File: src/rtl/conv_pe_sequencer.sv
// rtl/conv_pe_sequencer.sv - feeds im2col featuremap and kernel weights through one conv_pe
// and stores every flagged result; a zero priming beat precedes the first window.
module conv_pe_sequencer #(
  parameter int KERNEL_SIZE = 9,
  parameter int ADDR_W      = 10,
  parameter int CNT_W       = 10
) (
  input  logic              clk,
  input  logic              reset,
  input  logic              go,
  input  logic [CNT_W-1:0]  num_windows,
  input  logic [ADDR_W-1:0] fm_base,
  input  logic [15:0]       bias_in,
  output logic              busy,
  output logic              done,
  output logic [ADDR_W-1:0] fm_addr,
  input  logic [15:0]       fm_rdata,
  output logic [ADDR_W-1:0] wt_addr,
  input  logic [15:0]       wt_rdata,
  output logic              pe_start,
  output logic              pe_ready_in,
  output logic [15:0]       pe_fmap,
  output logic [15:0]       pe_weight,
  output logic [15:0]       pe_bias,
  input  logic [15:0]       pe_result,
  input  logic              pe_flag,
  output logic              res_we,
  output logic [ADDR_W-1:0] res_addr,
  output logic [15:0]       res_wdata
);
  typedef enum logic [2:0] {IDLE, PRIME, STREAM, DRAIN, DONE} state_t;

  localparam logic [ADDR_W-1:0] WT_LAST = ADDR_W'(KERNEL_SIZE - 1);

  state_t            state_q, state_d;
  logic [CNT_W-1:0]  num_q, win_q;
  logic [ADDR_W-1:0] fm_addr_q, wt_addr_q, res_cnt_q;
  logic [15:0]       bias_q;
  logic              accept, beat, win_end, last_beat, capture;

  assign accept    = (state_q == IDLE) && go;
  assign beat      = (state_q == PRIME) || (state_q == STREAM);
  // On a window's last data beat the issued weight address has already wrapped to tap 0.
  assign win_end   = (state_q == STREAM) && (wt_addr_q == '0);
  assign last_beat = win_end && (win_q == num_q - CNT_W'(1));
  assign capture   = pe_flag && ((state_q == STREAM) || (state_q == DRAIN));

  always_comb begin
    state_d     = state_q;
    busy        = 1'b0;
    done        = 1'b0;
    pe_start    = 1'b0;
    pe_ready_in = 1'b0;
    pe_fmap     = '0;
    pe_weight   = '0;
    case (state_q)
      IDLE: begin
        if (go) state_d = (num_windows != '0) ? PRIME : DONE;
      end
      PRIME: begin
        busy        = 1'b1;
        pe_start    = 1'b1;
        pe_ready_in = 1'b1;
        state_d     = STREAM;
      end
      STREAM: begin
        busy        = 1'b1;
        pe_start    = 1'b1;
        pe_ready_in = 1'b1;
        pe_fmap     = fm_rdata;
        pe_weight   = wt_rdata;
        if (last_beat) state_d = DRAIN;
      end
      DRAIN: begin
        busy        = 1'b1;
        pe_start    = 1'b1;
        pe_ready_in = 1'b1;
        state_d     = DONE;
      end
      DONE: begin
        done    = 1'b1;
        state_d = IDLE;
      end
      default: state_d = IDLE;
    endcase
  end

  always_ff @(posedge clk or posedge reset) begin
    if (reset) begin
      state_q   <= IDLE;
      num_q     <= '0;
      win_q     <= '0;
      fm_addr_q <= '0;
      wt_addr_q <= '0;
      res_cnt_q <= '0;
      bias_q    <= '0;
    end else begin
      state_q <= state_d;
      if (accept) begin
        num_q     <= num_windows;
        bias_q    <= bias_in;
        fm_addr_q <= fm_base;
        wt_addr_q <= '0;
        win_q     <= '0;
        res_cnt_q <= '0;
      end else begin
        if (beat) begin
          fm_addr_q <= fm_addr_q + ADDR_W'(1);
          wt_addr_q <= (wt_addr_q == WT_LAST) ? '0 : wt_addr_q + ADDR_W'(1);
          if (win_end) win_q <= win_q + CNT_W'(1);
        end
        if (capture) res_cnt_q <= res_cnt_q + ADDR_W'(1);
      end
    end
  end

  assign fm_addr   = fm_addr_q;
  assign wt_addr   = wt_addr_q;
  assign pe_bias   = bias_q;
  assign res_we    = capture;
  assign res_addr  = res_cnt_q;
  assign res_wdata = capture ? pe_result : '0;

endmodule

File: config.mk
export PLATFORM = ihp-sg13g2
export DESIGN_NAME = conv_pe_sequencer
export DESIGN_NICKNAME = d
export VERILOG_FILES = /design/src/rtl/conv_pe_sequencer.sv
export SDC_FILE = /design/constraint.sdc
export NUM_CORES = 1
export LEC_CHECK = 0
export BUFFER_PORTS_ARGS = -buffer_cell sg13g2_buf_2
export CORE_MARGIN = 20
export CORE_UTILIZATION = 44
export CTS_CLUSTER_DIAMETER = 120
export CTS_CLUSTER_SIZE = 5
export DETAILED_ROUTE_END_ITERATION = 10
export GPL_TIMING_DRIVEN = 1
export PLACE_DENSITY = 0.78
export SYNTH_ARGS = -nofsm -noshare
export SYNTH_HDL_FRONTEND = slang
export SYNTH_SLANG_ARGS = --single-unit
File: constraint.sdc
create_clock -name clk -period 1.5 [get_ports clk]
set_clock_uncertainty 0.05 [all_clocks]
set_input_delay 0.075 -clock clk [delete_from_list [all_inputs] [get_ports clk]]
set_output_delay 0.075 -clock clk [all_outputs]
set_load 0.01 [all_outputs]
Word-level counts from Yosys, hierarchy flattened

Index checks and enable logic that the tools add are counted.
Widths: inputs -> output; s select.

Register bits: 69
Bits of input ports: 88
Output and inout port bits: 99

$add $sub $neg: 5
Eq/ne operators: 8
Mux-type cells: 19
Reductions and logical operators: 15

Operators by type and width:

| cell                  | count |
|---|---|
| $mux 10               | 10 |
| $mux 16               | 3 |
| $add 10x1->10 const B | 4 |
| $pmux 3 s4            | 1 |
| $eq 10x10->1          | 1 |
| $eq 10x4->1 const B   | 1 |
| $logic_not 10->1      | 1 |
| $reduce_bool 10->1    | 1 |
| $sub 10x1->10 const B | 1 |
| $mux 3                | 3 |
| $eq 3x2->1 const B    | 2 |
| $reduce_bool 2->1     | 3 |
| $logic_and 1x1->1     | 4 |
| $ne 2x2->1 const B    | 2 |
| $reduce_and 2->1      | 2 |
| $eq 3x1->1 const B    | 1 |
| $eq 3x3->1 const B    | 1 |
| $logic_not 3->1       | 1 |
| $reduce_or 3->1       | 1 |
| $logic_or 1x1->1      | 2 |
| $mux 1                | 2 |

Longest topological paths before layout

Gate-level depths: netlist of run 1.

Depth in word-level cells: 5
Mapped depth: 7
Gate-level depth less buffers: 6

Worst setup path before layout of run 1

OpenSTA, ideal clock, no wires.

Kind: register -> register
From: register wt_addr_q[1] (netlist: wt_addr[1])
To: register win_q[9]
Setup time: 0.120 ns
Arrival time: 1.219 ns
Data required time: 1.330 ns
Path slack: 0.110 ns
Stages on the path, launching flop included: 7
Path buffers: 0
Cell sequence: dfrbpq_1 -> nor4_2 -> nand4_1 -> nor4_2 -> nand4_1 -> xor2_1 -> nor2_2

Longest elaborated chain between the ends: 4

RTL lines:

| what                        | line | source |
|---|---|---|
| start, declared             | 37   | `logic [ADDR_W-1:0] fm_addr_q, wt_addr_q, res_cnt_q;` |
| start signal, assigned      | 109  | `wt_addr_q <= (wt_addr_q == WT_LAST) ? '0 : wt_addr_q + ADDR_W'(1);` |
| $logic_not 10->1            | 44   | `assign win_end = (state_q == STREAM) && (wt_addr_q == '0);` |
| $logic_and 1x1->1           | 44   |  |
| $reduce_bool 2->1 (no line) | -    |  |
| $reduce_and 2->1 (no line)  | -    |  |
| end signal, assigned        | 110  | `if (win_end) win_q <= win_q + CNT_W'(1);` |
| end, declared               | 36   | `logic [CNT_W-1:0] num_q, win_q;` |

No other way between the ends.
A chain may end at the register's enable or synchronous reset.

Final worst setup path of run 1

From: register wt_addr_q[7] (netlist: wt_addr[7])
To: register win_q[8]

The elaborated chain is that of the path after synthesis.

==> results of run 1 <==
-- cell type report --
cell class                 instances  area (sq um)
clock buffer                      17           392
clock inverter                    11          59.9
inverter                           7          39.9
fill                             686          4770
multi-input combinational        281          3100
sequential                        69          3380
timing repair buffer             272          2660
-- cell usage after synthesis (all sizes together) --
cell type	number	area [sq um]
buf	19	161
inv	7	38.1
nor2b	7	63.5
xor2	26	377
a22oi	3	32.5
xnor2	21	305
dfrbpq	69	3380
nand4	7	76.2
or3	1	14.5
or4	1	14.5
nand2b	2	18.1
nor2	38	279
a21oi	2	18.1
a21o	3	38.1
nand3b	2	25.4
a221oi	2	29.0
and2	56	508
and3	2	25.4
nor4	9	131
or2	2	18.1
nor3	6	61.7
and4	4	58.1
mux2	28	508
o21ai	16	145
nand3	13	118
nand2	30	218
-- per-layer routing --
layer	wire, um	track usage	vias up	part of all wire
Metal5	0	0	-	0
Metal3	7570	0.131	41	0.45
Metal4	201	0	0	0.012
Metal1	-	-	1863	-
Metal2	9000	0.213	1526	0.54
-- timing repair --
action,in CTS,in global routing
gates cloned,0,0
setup buffers,0,4
hold buffers,38,0
pin swaps,0,3
hold endpoints to repair,40,0
endpoints found under the setup margin,5,21
resized for setup,1,2
-- state kept, by name, summed over array words and instances (netlist names) --
signal,flops
fm_addr,10
num_q,10
pe_bias,16
res_addr,10
state_q,3
win_q,10
wt_addr,10
-- worst min path at each step --
| stage | from | end | slack, ps | cells after the start |
|---|---|---|---|---|
| after floorplan | fm_base[0] | fm_addr[0] | 120 | 2 |
| after global placement | fm_base[6] | fm_addr[6] | 190 | 3 |
| after detailed placement | fm_base[7] | fm_addr[7] | 190 | 3 |
| after CTS | pe_flag | res_addr[3] | 6 | 4 |
| after global routing | pe_flag | res_addr[3] | 10 | 4 |
| final | pe_flag | res_addr[0] | 9 | 4 |
-- logic make-up after synthesis --
logic type,count (synthesis),synth area share
AOI/OAI and AO/OA,26,0.0395
xor gates and xnor gates,47,0.102
buffers and inverters,26,0.0300
DFF,69,0.507
muxes,28,0.0763
and+or+nand+nor,180,0.245
-- worst max-delay path, delay by kind of cell (launching register included) --
family	cells	cell delay [ps]
buffers and inverters	1	130
DFF	1	210
and+or+nand+nor	5	780
xor gates and xnor gates	1	120
-- power groups by stage --
stage	logic [uW]	clock network [uW]	registers (uW)
after floorplan	1440	0	3700
after global placement	2440	0	3670
after detailed placement	2500	0	3690
after CTS	2570	1350	3670
after global routing	2810	1440	3720
final	2580	1330	3660
-- per-stage QoR --
stage	TNS, ps	utilization	instance area [sq um]
final	0	0.669	9630
after global routing	-14.2	0.669	9630
after CTS	0	0.666	9600
after detailed placement	0	0.591	8520
after global placement	0	0.591	8520
after floorplan	0	-	6660
==> results.txt, run 1 <==
status = finished, violations left
failing checks = fanout limit
most frequent cells in the layout = buf_2 (190), dfrbpq_1 (69), and2_1 (55)
syn_nets = 464
FF-to-FF Start = wt_addr[7]
CTS root buffer = buf_4
CP required = 1660 ps
Routed WL = 16800 um
Pre-antenna DRT Iters = 4
Post-Syn Area = 0.00666 sq mm
Mean Syn Cell Area = 17.7 sq um
CP endpoint kind = register
Core ar. = 0.0144 sq mm
Finished Layout Cells = 657
cell total after placement = 587
first-pass GRT wire length = 24600 um
Top cell by count, worst path = nor4_2
Clock Sinks = 69
f_max = 0.702 GHz
Worst-path clk slew = 30 ps
most common cell after layout, fill and taps aside = buf_2
Layout area overhead = 44.6%
Post-Place Worst Slack = 63.1 ps
arrival time worst endpoint = 1580 ps
num ports = 187
Rows = 31
Cell variety after synth = 31
PwrDens = 787 mW/mm^2
antenna violations before repair = 0
ant diodes = 0
worst-skew pair later-pin latency = 330 ps
Antenna Nets Post-Route = 0
slowest cell delay on critical path = 220 ps
Tcrit/Tclk final = 0.949
Total GRT Usage = 0.0836
end of the critical path = win_q[8]
critical-path cell list = nor4_2 -> nand4_1 -> nor4_2 -> buf_1 -> nand3_1 -> xor2_1 -> nor2_1
Flop pwr share = 0.483
Comb power frac = 0.341
drt wl/cell = 25.5 um
PortBufs = 186
GRT Residual Overflow = 0
Die ar. = 0.0266 sq mm
Min-Delay Path Class = in2reg
maximum fanout along the worst path = 4
clock power share = 0.176
reg2reg end = win_q[8]
Final Hold Fails = 0
sw frac = 0.273
CTS tree = done
switching power total = 2070 uW
hold slack = 8.99 ps
max_cap viols = 0
Die Wd = 163 um
worst rel slew slack = 0.896
reg-to-reg slack, setup = 80 ps
Tmin final = 1420 ps
number of synthesis warnings = 1
Final Wtd Congestion = 0.570
Layout Nets = 736
clk buf depth = 2
R2R depth = 7
setup violators final = 0
DR vias/cell = 5.22
n_taps = 0
Leak = 0.376 uW
drt drc = 0
crit path kind = reg2reg
Critical path origin = wt_addr[7]
die height = 163 um
ratio of cells with drive above 1 in the final layout = 0.330
vias post-DR = 3430
startpoint types = register
Final Max Tran Viols = 0
Seq/Total Area, Yosys = 0.507
Power, Total = 7580 uW
CP max-delay cell = nand4_1
H-tree depth = 4
CTS buffer count = 17
post-route setup slack = 75.8 ps
Starting DRT DRC Count = 173
Post-DP HPWL = 13200 um
#FFs+latches synth = 69
Initial Util = 0.463
Peak VDD IR = 9.03 mV
max-fanout violation count = 1
number of global-route vias before repair = 3492
Internal Pwr Total = 5510 uW
Mapped Cells = 376
Least-Margin Pin Slew = 262 ps
largest net degree at the start of global routing = 17
Note: power is estimated with default switching activity, not from simulation.
==> run 2, diff against run 1 <==
==> constraint.sdc (replaced) <==
create_clock -name clk -period 1.2 [get_ports clk]
set_clock_uncertainty 0.05 [all_clocks]
set_input_delay 0.24 -clock clk [delete_from_list [all_inputs] [get_ports clk]]
set_output_delay 0.24 -clock clk [all_outputs]
set_load 0.01 [all_outputs]
==> run 2 against run 1 <==
Compared with the run above:
- the run ends with fanout limit, setup timing unresolved
- routed wire length rose by 6.0%
- global-route usage rose by 0.13 points
- final cell count rose by 4.3%
- non-clock buffer count rose by 24
- clock power rose by 29%
- count of clock-buffer cells in the layout rose by 4
- sequential power rose by 23%
- setup slack got worse by 360 ps
- largest cell class unchanged
==> results.txt, run 2 (synthesized netlist as in run 1, its figures left out) <==
status = finished, violations left
PortBufs = 186
Final Wtd Congestion = 0.581
ratio of cells with drive above 1 in the final layout = 0.423
Worst-path clk slew = 30 ps
Final Max Tran Viols = 0
f_max = 0.674 GHz
clk buf depth = 2
CTS tree = done
Post-DP HPWL = 13700 um
Comb power frac = 0.408
Leak = 0.370 uW
worst-skew pair later-pin latency = 330 ps
maximum fanout along the worst path = 3
max-fanout violation count = 1
post-route cell area = 0.00997 sq mm
clock power share = 0.164
Tmin final = 1480 ps
register area = 0.00339 sq mm
Total GRT Usage = 0.0849
startpoint types = register
Min-Delay Path Class = in2reg
most frequent cells in the layout = buf_2 (219), dfrbpq_1 (61), buf_1 (60)
crit path kind = reg2out
Routed WL = 17800 um
first-pass GRT wire length = 25400 um
most common cell after layout, fill and taps aside = buf_2
Die Wd = 163 um
RSZ-0062 raised after global routing = yes
Clock Sinks = 69
number of global-route vias before repair = 3609
Tcrit/Tclk final = 1.24
Initial Util = 0.463
Die ar. = 0.0266 sq mm
max reg flops = 16
Pre-antenna DRT Iters = 4
cell total after placement = 627
Core ar. = 0.0144 sq mm
n_taps = 0
Multi-input gate area = 0.00316 sq mm
drt drc = 0
Antenna Nets Post-Route = 0
GRT Residual Overflow = 0
num ports = 187
die height = 163 um
worst rel slew slack = 0.907
Starting DRT DRC Count = 162
post-route setup slack = -283 ps
DR vias/cell = 5.23
Flop pwr share = 0.428
CTS root buffer = buf_4
setup violators final = 99
Internal Pwr Total = 7620 uW
vias post-DR = 3583
Layout Nets = 760
Finished Layout Cells = 685
Area after DPL = 0.00897 sq mm
Layout area overhead = 49.7%
Least-Margin Pin Slew = 232 ps
CP required = 910 ps
CTS buffer count = 17
antenna violations before repair = 0
arrival time worst endpoint = 1190 ps
H-tree depth = 4
Final Hold Fails = 0
drt wl/cell = 25.9 um
TNS Setup = -14870 ps
CP endpoint kind = output port
Peak VDD IR = 23.4 mV
max_cap viols = 0
PwrDens = 1050 mW/mm^2
Rows = 31
switching power total = 2880 uW
Fill cells = 633
# hold bufs at CTS = 0
largest net degree at the start of global routing = 17
ant diodes = 0
sw frac = 0.274
failing checks = fanout limit, setup timing
Final Util = 0.693
==> run 2: changes by cell type in the layout (fill, tap and decap cells not counted), sizes merged <==
cell,delta
buf,+66
dlygate4sd3,-38
==> run 2: worst max-delay path, stage by stage (launching register included) <==
cell and delay [ps]:
dfrbpq_2 200, buf_8 80, inv_4 20, nor3_2 110, buf_8 110, buf_2 80, buf_8 70, and2_1 110
buf_2 100
==> run 2: stage by stage <==
stage          setup slack, ps  power [uW]  hold slack [ps]
5_1_grt                   -350       11000             1.10
4_1_cts                   -228       10300             8.26
2_1_floorplan            -88.0        6450              259
3_5_place_dp              -138        8130              260
3_3_place_gp             -63.5        8010              258
6_report                  -283       10500             20.6
==> run 2: what timing repair did <==
| item | in CTS | in global routing |
|---|---|---|
| pin swaps | 60 | 21 |
| gates resized for setup | 36 | 25 |
| setup buffers | 20 | 11 |
| setup endpoints to repair | 70 | 100 |
==> run 2: layout make-up <==
cell class / instances / share of cell area
clock buffer: 21 / 0.0422
clock inverter: 11 / 0.00600
inverter: 7 / 0.00455
multi-input combinational: 281 / 0.316
sequential: 69 / 0.340
timing repair buffer: 296 / 0.290
==> run 2: final timing paths <==
kind	from	end	depth (start not counted)	slack [ps]
min	fm_base[3]	fm_addr[3]	3	20
max in group asynchronous	reset	pe_bias[15]	4	630
max	state_q[1]	pe_fmap[13]	8	-280
min in group asynchronous	reset	wt_addr[6]	2	110
max reg2reg	state_q[2]	win_q[8]	10	-210
min reg2reg	pe_bias[4]	pe_bias[4]	1	270
==> run 2: power groups by stage <==
| stage | Combinational [uW] | Clock (uW) | Sequential, uW |
|---|---|---|---|
| after detailed placement | 3610 | 0 | 4520 |
| after global routing | 4600 | 1840 | 4550 |
| after global placement | 3510 | 0 | 4490 |
| after floorplan | 1820 | 0 | 4640 |
| final | 4290 | 1720 | 4500 |
| after CTS | 4050 | 1750 | 4500 |
==> run 2: routing by layer <==
metal,track usage,wire length [um],up-vias
Metal5,0,18,-
Metal4,0.00155,393,2
Metal3,0.138,8220,67
Metal2,0.208,9130,1593
Metal1,-,-,1921
==> run 3, diff against run 2 <==
--- a/config.mk
+++ b/config.mk
@@ -13,6 +13,7 @@
 export DETAILED_ROUTE_END_ITERATION = 10
 export GPL_TIMING_DRIVEN = 1
 export PLACE_DENSITY = 0.78
+export SKIP_LAST_GASP = 1
 export SYNTH_ARGS = -nofsm -noshare
 export SYNTH_HDL_FRONTEND = slang
 export SYNTH_SLANG_ARGS = --single-unit
==> run 3 against run 2 <==
Compared with the run above:
- the flow still finishes with violations (fanout limit, setup timing)
- die area unchanged
- setup slack worse by 1.9 ps
- design area barely moved
- critical path depth is the same
- sequential share of layout area is essentially flat
- total power barely moved
- core utilization about the same
- via count hardly changed
- sequential cell count unchanged
- critical path type unchanged
- critical endpoint unchanged
- largest cell class unchanged
==> results.txt, run 3 (synthesized netlist as in run 1, its figures left out) <==
status = finished, violations left
failing checks = fanout limit, setup timing
switching power total = 2890 uW
CP endpoint kind = output port
worst rel slew slack = 0.909
clk buf depth = 2
Starting DRT DRC Count = 204
Die Wd = 163 um
Layout area overhead = 49.8%
CTS buffer count = 17
max-fanout violation count = 1
Flop pwr share = 0.428
number of global-route vias before repair = 3615
Comb power frac = 0.409
Leak = 0.368 uW
Tmin final = 1480 ps
Tcrit/Tclk final = 1.24
Routed WL = 17800 um
maximum fanout along the worst path = 3
register area = 0.00339 sq mm
arrival time worst endpoint = 1190 ps
max reg flops = 16
most common cell after layout, fill and taps aside = buf_2
CTS root buffer = buf_4
num ports = 187
Antenna Nets Post-Route = 0
H-tree depth = 4
Initial Util = 0.463
Internal Pwr Total = 7620 uW
vias post-DR = 3581
PwrDens = 1050 mW/mm^2
startpoint types = register
R2R depth = 10
most frequent cells in the layout = buf_2 (219), dfrbpq_1 (61), buf_1 (60)
Total GRT Usage = 0.0855
first-pass GRT wire length = 25600 um
post-route setup slack = -285 ps
Clock Sinks = 69
CP required = 910 ps
DR vias/cell = 5.23
Fill cells = 637
drt drc = 0
Worst-path clk slew = 30 ps
drt wl/cell = 26.0 um
Power, Total = 10500 uW
largest net degree at the start of global routing = 17
Pre-antenna DRT Iters = 4
Die ar. = 0.0266 sq mm
Final Hold Fails = 0
Final Util = 0.693
clock power share = 0.163
setup violators final = 114
Final Wtd Congestion = 0.581
Layout Nets = 760
GRT Residual Overflow = 0
max_cap viols = 0
PortBufs = 186
sw frac = 0.275
n_taps = 0
Min-Delay Path Class = in2reg
ant diodes = 0
die height = 163 um
Peak VDD IR = 20.9 mV
hold slack = 20.7 ps
f_max = 0.674 GHz
RSZ-0062 raised after global routing = yes
antenna violations before repair = 0
Rows = 31
worst-skew pair later-pin latency = 330 ps
Hold Path Stages = 3
Least-Margin Pin Slew = 229 ps
crit path kind = reg2out
Core ar. = 0.0144 sq mm
ratio of cells with drive above 1 in the final layout = 0.422
Multi-input gate area = 0.00316 sq mm
CTS tree = done
Final Max Tran Viols = 0
Post-DP HPWL = 13700 um
## run 3: routing by layer
layer	part of all wire	wire length (um)	global-route usage
Metal3	0.46	8180	0.138
Metal2	0.50	8900	0.211
Metal4	0.038	680	0.00138
Metal5	0.0010	18	0
## run 3: layout make-up
cell class	count	share of cell area
sequential	69	0.340
multi-input combinational	281	0.317
timing repair buffer	296	0.290
clock buffer	21	0.0422
clock inverter	11	0.00600
inverter	7	0.00455
## run 3: worst paths after layout
kind	start	endpoint	slack, ps
max	state_q[1]	pe_fmap[13]	-280
min	fm_base[5]	fm_addr[5]	20
max reg2reg	state_q[2]	win_q[8]	-230
min reg2reg	pe_bias[4]	pe_bias[4]	270
max in group asynchronous	reset	pe_bias[15]	630
min in group asynchronous	reset	wt_addr[6]	110
## run 3: power groups by stage
stage	clock network [uW]	logic (uW)	registers, uW
floorplan	0	1820	4640
global placement	0	3510	4490
detailed placement	0	3610	4520
CTS	1750	4030	4500
global route	1840	4620	4550
finish	1720	4300	4500
## run 3: stage by stage
stage / setup WS (ps) / TNS, ps / cell area [sq um] / std cells
after floorplan: -88.0 / -166 / 6700 / 376
after global placement: -63.5 / -114 / 8970 / 627
after detailed placement: -138 / -539 / 8970 / 627
after CTS: -228 / -12150 / 9810 / 677
after global routing: -350 / -23770 / 9980 / 685
final: -285 / -16090 / 9980 / 685
## run 3: critical path: stages (launching register included)
cell,delay (ps)
dfrbpq_2,200
buf_8,80
inv_4,20
nor3_2,110
buf_8,110
buf_2,80
buf_8,70
and2_1,110
buf_2,100
## run 3: repair_timing
item	CTS	global route
pin swaps	59	21
endpoints found under the setup margin	70	110
resized for setup	33	27
hold buffers	0	0
hold endpoints to repair	0	0
cloned	0	0
setup buffers	20	11
